## src/rtl/inc_jno_sequencer.sv

```systemverilog
// inc_jno_sequencer: program reader/executor for a 4x2-bit ROM running INC, JNO and HLT on an accumulator.
// Define INSN_CNT_EN to add the retired-instruction counter port insn_count_o.
module inc_jno_sequencer #(
    parameter int ACC_W = 4,
    parameter int CNT_W = 8
) (
    input  logic             clk_i,
    input  logic             reset_i,
    input  logic             start_i,
    input  logic             instr_msb_i,
    input  logic             instr_lsb_i,
    output logic             sel1_o,
    output logic             sel2_o,
    output logic [ACC_W-1:0] acc_o,
    output logic             ovf_o,
    output logic             busy_o,
    output logic             halted_o,
`ifdef INSN_CNT_EN
    output logic             illegal_o,
    output logic [CNT_W-1:0] insn_count_o
`else
    output logic             illegal_o
`endif
);
    typedef enum logic [2:0] {IDLE, FETCH, EXEC, OPERAND, HALT} state_e;
    state_e state_q, state_d;
    logic [1:0] pc_q, pc_d, ir_q, ir_d;
    logic [ACC_W-1:0] acc_q, acc_d;
    logic ovf_q, ovf_d, ill_q, ill_d, accept;
`ifdef INSN_CNT_EN
    logic [CNT_W-1:0] cnt_q, cnt_d;
`endif
    always_ff @(posedge clk_i) begin
        if (reset_i) state_q <= IDLE;
        else state_q <= state_d;
    end
    assign accept = (state_q == IDLE || state_q == HALT) && start_i;
    always_comb begin
        state_d = state_q;
        case (state_q)
            IDLE, HALT: state_d = start_i ? FETCH : state_q;
            FETCH:      state_d = EXEC;
            EXEC:       state_d = ir_q == 2'b00 ? FETCH : ir_q == 2'b01 ? OPERAND : HALT;
            OPERAND:    state_d = FETCH;
            default:    state_d = IDLE;
        endcase
    end
    always_comb begin
        busy_o   = state_q == FETCH || state_q == EXEC || state_q == OPERAND;
        halted_o = state_q == HALT;
    end
    always_comb begin
        pc_d  = pc_q;
        ir_d  = ir_q;
        acc_d = acc_q;
        ovf_d = ovf_q;
        ill_d = ill_q;
`ifdef INSN_CNT_EN
        cnt_d = cnt_q;
        if (accept) cnt_d = '0;
        else if (state_q == EXEC) cnt_d = cnt_q + 1'b1;
`endif
        if (accept) begin
            pc_d  = 2'd0;
            acc_d = '0;
            ovf_d = 1'b0;
            ill_d = 1'b0;
        end else if (state_q == FETCH) begin
            ir_d = {instr_msb_i, instr_lsb_i};
        end else if (state_q == EXEC) begin
            if (ir_q == 2'b00) {ovf_d, acc_d} = {1'b0, acc_q} + 1'b1;
            if (ir_q[1] == 1'b0) pc_d = pc_q + 2'd1;
            if (ir_q == 2'b11) ill_d = 1'b1;
        end else if (state_q == OPERAND) begin
            // the operand word is the jump target, taken only while no overflow is pending
            pc_d = ovf_q ? pc_q + 2'd1 : {instr_msb_i, instr_lsb_i};
        end
    end
    always_ff @(posedge clk_i) begin
        if (reset_i) begin
            pc_q  <= 2'd0;
            ir_q  <= 2'd0;
            acc_q <= '0;
            ovf_q <= 1'b0;
            ill_q <= 1'b0;
        end else begin
            pc_q  <= pc_d;
            ir_q  <= ir_d;
            acc_q <= acc_d;
            ovf_q <= ovf_d;
            ill_q <= ill_d;
        end
    end
`ifdef INSN_CNT_EN
    always_ff @(posedge clk_i) begin
        if (reset_i) cnt_q <= '0;
        else cnt_q <= cnt_d;
    end
    assign insn_count_o = cnt_q;
`endif
    assign sel1_o    = pc_q[0];
    assign sel2_o    = pc_q[1];
    assign acc_o     = acc_q;
    assign ovf_o     = ovf_q;
    assign illegal_o = ill_q;
endmodule

```

## config.mk

```make
export PLATFORM = ihp-sg13g2
export DESIGN_NAME = inc_jno_sequencer
export DESIGN_NICKNAME = d
export VERILOG_FILES = /design/src/rtl/inc_jno_sequencer.sv
export SDC_FILE = /design/constraint.sdc
export NUM_CORES = 1
export LEC_CHECK = 0
export CAP_MARGIN = 10
export CORE_AREA = 18 18 81 84
export CTS_CLUSTER_DIAMETER = 80
export DETAILED_ROUTE_END_ITERATION = 8
export DIE_AREA = 0 0 99 102
export DONT_BUFFER_PORTS = 1
export PLACE_DENSITY = 0.55
export SETUP_SLACK_MARGIN = 0.1
export SLEW_MARGIN = 20
export SYNTH_ARGS = -nofsm -noshare
export SYNTH_HDL_FRONTEND = slang
export SYNTH_SLANG_ARGS = --single-unit
```

## constraint.sdc

```tcl
create_clock -name clk_i -period 1 [get_ports clk_i]
set_input_delay 0.3 -clock clk_i [delete_from_list [all_inputs] [get_ports clk_i]]
set_output_delay 0.3 -clock clk_i [all_outputs]
set_load 0.02 [all_outputs]
```

Word-level counts from Yosys, hierarchy flattened
Index checks and enable logic that the tools add are counted.
{"block": "op_classes", "n_addsub": 2, "n_eq_ne": 8, "reduce_logical": 13, "n_shift": 0, "mul": 0, "n_mux": 8, "n_bitwise": 2, "magnitude_cmp": 0, "n_div": 0}
{"cell": "$pmux W3 S4", "count": 1}
{"cell": "$mux W3", "count": 3}
{"cell": "$reduce_and A3 Y1", "count": 3}
{"cell": "$mux W2", "count": 4}
{"cell": "$eq A3 B2 Y1 const B", "count": 2}
{"cell": "$add A4 B1 Y5 const B", "count": 1}
{"cell": "$ne A2 B2 Y1 const B", "count": 2}
{"cell": "$reduce_or A2 Y1", "count": 2}
{"cell": "$eq A3 B1 Y1 const B", "count": 1}
{"cell": "$eq A3 B3 Y1 const B", "count": 1}
{"cell": "$logic_not A3 Y1", "count": 1}
{"cell": "$logic_or A1 B1 Y1", "count": 3}
{"cell": "$add A2 B1 Y2 const B", "count": 1}
{"cell": "$eq A2 B1 Y1 const B", "count": 1}
{"cell": "$eq A2 B2 Y1 const B", "count": 1}
{"cell": "$logic_not A2 Y1", "count": 1}
{"cell": "$not A1 Y1", "count": 2}
{"cell": "$reduce_and A2 Y1", "count": 1}
{"cell": "$reduce_bool A2 Y1", "count": 1}
{"cell": "$logic_and A1 B1 Y1", "count": 1}
{"block": "totals", "ff_bits": 13, "in_bits": 5, "latchBits": 0, "mem_count": 0, "output_inout_bits": 10, "word_cells": 39, "romBits": 0, "ramBits": 0}

Logic depth before layout (Yosys ltp)
Gate-level depths: netlist (run 1).
{"block": "depth", "word_depth": 5, "ltp_mapped": 5, "mapped_depth_nobuf": 4}

Worst setup path after synthesis (run 1)
No wires, ideal clock.
{"block": "synth_path", "path_kind": "register to register", "start": "register state_q[2]", "end": "register acc_q[3] (netlist: acc_o[3])", "synth_period_minus_slack_ns": 0.979, "arrival_time_ns": 0.861, "path_slack_ns": 0.021, "t_required_ns": 0.882, "path_buffers": 0, "path_stages_with_launch": 5, "setup_ns": 0.118, "cell_sequence": "dfrbpq_1 > nand2b_2 > nor4_2 > nand4_1 > mux2_1"}
{"block": "synth_via", "elab_chain_cells": 4, "elab_cells_between_ends": 9, "classes_between": "eq/ne: 3; bitwise: 1; reduce/logical: 5"}
{"element": "start, declared", "line": "26", "source": "state_e state_q, state_d;"}
{"element": "start signal, assigned", "line": "35", "source": "else state_q <= state_d;"}
{"element": "$eq A3 B3 Y1 or $logic_not A3 Y1 (tied branches)", "line": "37", "source": "assign accept = (state_q == IDLE || state_q == HALT) && start_i;"}
{"element": "$logic_or A1 B1 Y1", "line": "37"}
{"element": "$logic_and A1 B1 Y1", "line": "37"}
{"element": "$reduce_or A2 Y1 (no source line)"}
{"element": "end signal, assigned", "line": "83", "source": "acc_q <= '0;"}
{"element": "end signal, assigned", "line": "89", "source": "acc_q <= acc_d;"}
{"element": "end, declared", "line": "28", "source": "logic [ACC_W-1:0] acc_q, acc_d;"}
Several ways; a longest one is shown, not always the timed one.
A chain may end at the register's enable or synchronous reset.

Final worst setup path (run 1)
{"block": "layout_path", "start": "register state_q[2]", "end": "register pc_q[1]"}
{"block": "layout_via", "elab_chain_cells": 4, "elab_cells_between_ends": 13, "classes_between": "eq/ne: 5; mux: 1; bitwise: 1; reduce/logical: 6"}
{"element": "parallel branches: the longest is 4 deep, another holds $eq A3 B2 Y1"}
{"element": "end signal, assigned", "line": "87", "source": "pc_q <= pc_d;"}
{"element": "end, declared", "line": "27", "source": "logic [1:0] pc_q, pc_d, ir_q, ir_d;"}
Parallel ways; which one is timed is not known.

==> reports/qor.txt, run 1 <==
Rel. slew slack: 93.5%
Leading area contributor after synthesis: dfrbpq_1
Worst Min Path Start: reset_i
Post-synthesis xor/xnor area fraction: 1.13%
Initial antenna violation count: 0
Residual DRC count: 0
Max-fanout violation count: 0
Placed wire-length estimate: 1740 microns
Wire per inst: 21.9 microns
H-tree levels: 1
Multiplexer area fraction after synthesis: 8.65%
Core area: 4010 sq um
Max-cap violation count: 0
Final Net Count: 116
Worst Path Arrival: 1060 ps
Post-Syn Area: 1280 sq um
Worst Hold Path Cells: 1
Actual slew at the worst max-slew pin: 163 ps
FF+latch count, synth: 13
Critical path type: register to register
Die width: 99 microns
CTS root buf: buf_2
DP Cell Count: 96
Port buffer count: 0
Top cells by area, synth: dfrbpq_1, mux2_1, a21oi_1
Vias: 575
Hold endpoint: ir_q[0]
CP Data Required Time: 1060 ps
WL final: 2410 microns
RSZ-0062 raised after global routing: yes
Leakage: 0.155 uW
RR Startpoint: state_q[2]
Metal4 wire length: 55 microns
Yosys warns: 1
Leading cell types in the layout, fill and taps excluded: buf_1, tiehi, dfrbpq_1
Vias/cell: 5.23
CTS tree: done
Metal2 Wirelength: 1350 microns
Final setup violation count: 0
Iteration count of the initial detailed-routing pass: 4
Fin. max-slew vios: 0
Main combinational cell family by area after synthesis: simple AND/OR/NAND/NOR gates
Synth cell types: 25
CP max FO: 3
Final worst-path cycle share: 99.5%
Sink Count: 13
Outcome: complete, no violations
Worst-Skew Late Latency: 180 ps
# Taps: 0
Final Hold Viols: 0
CTS Buf Count: 3
VDD IR max: 2680 uV
Commonest non-fill, non-tap cell in the layout: buf_1
Post-synthesis compound-gate area fraction: 10.5%
Routed Antenna Nets: 0
Vias in the first global route: 571
# diodes: 0
Max Clk Rate: 1000 MHz
IO Count: 15
Setup ws final: 4.83 ps
Layout area overhead: 25.1%
Final Critical Period: 995 ps
GRT Overall Usage: 3.56%
HP Class: primary input to register
Share of cells above drive strength 1: 21.8%
PD cells: 623 nW/um^2
Clock slew seen by the registers of the worst setup and hold paths: 80 ps
Clock Tree Buf Depth: 2
Std-Cell Rows: 17
Worst Skew: 8.89 ps
Cells after synthesis: 76
Maximum number of pins on one net before global-route repair: 8
Worst hold slack: 157 ps
Post-Layout Cell Count: 110
Post-place setup slack: 20.1 ps
Metal3 WL: 1000 microns
R2r worst-path depth: 6
Avg Cell Area, Syn: 16.8 sq um
Hold_buf cts: 0
Share of the synthesized area in the top cell type: 49.8%
R2r endpoint: pc_q[1]
DP Area: 1420 sq um
Crit end category: register
GP Congestion: 0.462
Post-synthesis simple-gate area fraction: 24.7%
Fin area: 1600 sq um
GRT overflow: 0
Die height: 102 microns
Drt initial violations: 58
FF-to-FF setup slack: 5 ps
Initial Utilization: 31.9%
First-pass GRT wire length: 3770 microns
Post-synthesis sequential area ratio: 49.8%
Startpoint Class: register
Finished Core Util: 39.9%
Die Area: 10100 sq um
worst max-delay path by stage:
stage,from,end,slack (ps),cells past startpoint
2_1_floorplan,state_q[2],acc_o[3],40,4
5_1_grt,state_q[2],pc_q[1],-60,6
6_report,state_q[2],pc_q[1],5,6
3_5_place_dp,state_q[2],acc_o[1],20,5
3_3_place_gp,state_q[1],pc_q[0],20,4
4_1_cts,state_q[2],acc_o[1],-8,5
cell families after synthesis:
family                    after synthesis
and+or+nand+nor                        33
AOI/OAI and AO/OA                      13
DFF                                    13
buffers and inverters                   9
muxes                                   6
xor gates and xnor gates                1
other                                   1
state kept, by name, indices dropped and copies added (netlist names):
name,cells
illegal_o,1
ir_q,2
ovf_o,1
acc_o,4
pc_q,2
state_q,3
repair_timing:
item                                    in CTS  in global routing
endpoints found under the setup margin      11                 15
pin swaps                                    4                 10
endpoints found under the hold margin        0                  0
setup buffers                                2                  8
resized for setup                            8                  9
cells in the mapped netlist:
| library cell | instances |
|---|---|
| nand2b_1 | 1 |
| tiehi | 1 |
| nor4_2 | 1 |
| mux2_2 | 1 |
| buf_4 | 1 |
| nand2_1 | 2 |
| xnor2_1 | 1 |
| mux2_1 | 5 |
| nor2_1 | 7 |
| nand2b_2 | 1 |
| dfrbpq_1 | 13 |
| and2_1 | 3 |
| nor3_1 | 4 |
| o21ai_1 | 2 |
| a21oi_1 | 6 |
| a22oi_1 | 2 |
| a221oi_1 | 1 |
| a21o_1 | 2 |
| nor2b_1 | 5 |
| nor4_1 | 1 |
| nand4_1 | 4 |
| buf_1 | 1 |
| inv_1 | 7 |
| nand3_1 | 3 |
| and4_1 | 1 |
per-stage QoR:
stage	power (uW)	setup TNS [ps]
3_5_place_dp	815	0
4_1_cts	988	-8.08
5_1_grt	1040	-157
6_report	997	0
2_1_floorplan	798	0
3_3_place_gp	815	0
final cells by class:
class / count / area (sq um)
clock buffers: 3 / 27.2
clock inverters: 1 / 5.44
fillers: 259 / 2410
inverters: 7 / 38.1
multi-input cells: 53 / 606
flip-flops and latches: 13 / 644
tie cells: 13 / 94.3
repair buffers: 20 / 185
critical path, cell delays in order, from the launching register on:
cell and delay [ps]:
dfrbpq_2 210, nand2b_2 110, buf_1 70, buf_2 80
o21ai_1 140, mux2_1 200, a21oi_2 70
per-layer routing:
metal / vias up / global-route usage [%] / part of all wire, %
Metal5: - / 0 / 0
Metal4: 0 / 0 / 2.3
Metal3: 6 / 5.28 / 42
Metal2: 240 / 9.36 / 56
Metal1: 329 / - / -
where the power goes:
group | switching (uW) | total, uW | internal, uW
registers | 10.4 | 724 | 714
logic | 52.7 | 98.9 | 46.2
clock network | 110 | 174 | 63.5
total | 173 | 997 | 824
Power figures use the tool's default switching activity.
==> run 2, diff against run 1 <==
--- a/config.mk
+++ b/config.mk
@@ -14,3 +14,2 @@
 export PLACE_DENSITY = 0.55
-export SETUP_SLACK_MARGIN = 0.1
 export SLEW_MARGIN = 20
--- a/constraint.sdc
+++ b/constraint.sdc
@@ -3,2 +3,2 @@
 set_output_delay 0.3 -clock clk_i [all_outputs]
-set_load 0.02 [all_outputs]
+set_load 0.005 [all_outputs]
==> reports/qor.txt, run 2 (synthesized netlist as in run 1, its figures left out) <==
Outcome: complete, no violations
CP endpoint: acc_o[1]
Final Net Count: 110
Clock Tree Buf Depth: 2
RR Startpoint: state_q[2]
Metal2 Wirelength: 1220 microns
Internal power: 823 uW
Port buffer count: 0
Switch Pwr: 166 uW
Vias: 572
R2r endpoint: acc_o[1]
Final Critical Period: 958 ps
CTS root buf: buf_2
CP max stage delay: 200 ps
CP max FO: 4
Wire per inst: 22.1 microns
Die Area: 10100 sq um
Maximum number of pins on one net before global-route repair: 8
FF-to-FF setup slack: 40 ps
Worst hold slack: 162 ps
Metal4 wire length: 40 microns
Crit path buf inv count: 2
HP Class: primary input to register
GRT Overall Usage: 3.56%
Iteration count of the initial detailed-routing pass: 4
Fill count: 257
Finished Core Util: 38.1%
Clock power frac: 17.4%
Footprint of the multi-input gates: 597 sq um
RSZ-0062 raised after global routing: yes
Seq pwr share: 73.0%
Worst Hold Path Cells: 1
CP top delay family: simple AND/OR/NAND/NOR gates
Critical path type: register to register
# Taps: 0
Hold_buf cts: 0
IO Count: 15
WL final: 2300 microns
Die height: 102 microns
CTS Buf Count: 3
Final worst-path cycle share: 95.8%
# diodes: 0
Fin. max-slew vios: 0
Worst Path Arrival: 1010 ps
Core area: 4010 sq um
Vias/cell: 5.50
Worst Skew: 7.71 ps
Final setup violation count: 0
Routed Antenna Nets: 0
Residual DRC count: 0
CP Data Required Time: 1050 ps
Initial Utilization: 31.9%
Switching share of total power: 16.8%
Rel. slew slack: 91.9%
Leakage: 0.160 uW
Most frequent CP cell: buf_2
Setup TNS Final: 0 ps
Vias in the first global route: 579
Placed wire-length estimate: 1790 microns
Crit end category: register
Metal3 WL: 1040 microns
Final Hold Viols: 0
Commonest non-fill, non-tap cell in the layout: tiehi
Initial antenna violation count: 0
Startpoint Class: register
Power consumption: 989 uW
Drt initial violations: 58
VDD IR max: 6730 uV
Max-fanout violation count: 0
CP max stage cell: dfrbpq_1
CP Depth: 6
Clock slew seen by the registers of the worst setup and hold paths: 80 ps
Worst-Skew Late Latency: 180 ps
FF/Latch Area: 640 sq um
Flip-flop count of the largest register after layout: 4
Std-Cell Rows: 17
Max-cap violation count: 0
Worst Min Path Start: reset_i
Layout area overhead: 19.6%
GRT overflow: 0
Worst path cell trace: nand2b_2 -> nor4_2 -> buf_2 -> buf_2 -> nand3_1 -> a21oi_1
Actual slew at the worst max-slew pin: 203 ps
H-tree levels: 1
PD cells: 647 nW/um^2
Logic pwr share: 9.6%
Sink Count: 13
Die width: 99 microns
CTS tree: done
GP Congestion: 0.475
R2r worst-path depth: 6
Critical path launch point: state_q[2]
Max Clk Rate: 1040 MHz
First-pass GRT wire length: 3840 microns
Share of cells above drive strength 1: 18.3%
Leading cell types in the layout, fill and taps excluded: tiehi, dfrbpq_1, inv_1, buf_2, buf_1
-- run 2: power groups by stage --
stage | Sequential [uW] | Combinational [uW] | Clock [uW]
floorplan | 735 | 59.4 | 0
global placement | 737 | 74.3 | 0
detailed placement | 737 | 74.9 | 0
CTS | 720 | 87.7 | 187
global route | 719 | 106 | 214
finish | 722 | 94.7 | 172
-- run 2: area by class of cell --
type	count	share of cell area [%]
tie	13	6.17
multi-input combinational	53	39.0
clock inverter	1	0.356
clock buffer	3	1.78
sequential	13	41.9
timing repair buffer	14	8.30
inverter	7	2.49
-- run 2: how the worst min path moves through the flow --
stage                 to  slack [ps]
2_1_floorplan  illegal_o         280
3_3_place_gp   illegal_o         310
3_5_place_dp   illegal_o         320
4_1_cts          ir_q[1]         150
5_1_grt          ir_q[0]         130
6_report         ir_q[0]         160
-- run 2: metal layers --
metal,part of all wire (%),GRT usage [%]
Metal5,0,0
Metal4,1.7,0
Metal3,45,5.31
Metal2,53,9.31
-- run 2: per-stage QoR --
stage                     instance area, sq um  setup slack (ps)  instances
after global routing                      1530             -44.3        104
final                                     1530              42.3        104
after global placement                    1410              66.7         95
after detailed placement                  1410              42.0         95
after CTS                                 1500             0.947        103
after floorplan                           1370              22.1         88
-- run 2: what timing repair did --
action                     4_1_cts  5_1_grt
setup endpoints to repair        2        9
resized for setup                3        7
pin swaps                        1        5
setup buffers                    4        2
-- run 2: worst register-to-register path, stage delays in order (launching register included) --
cell      delay, ps
dfrbpq_1        200
nand2b_2        110
nor4_2          130
buf_2           120
buf_2           100
nand3_1          90
a21oi_1          80
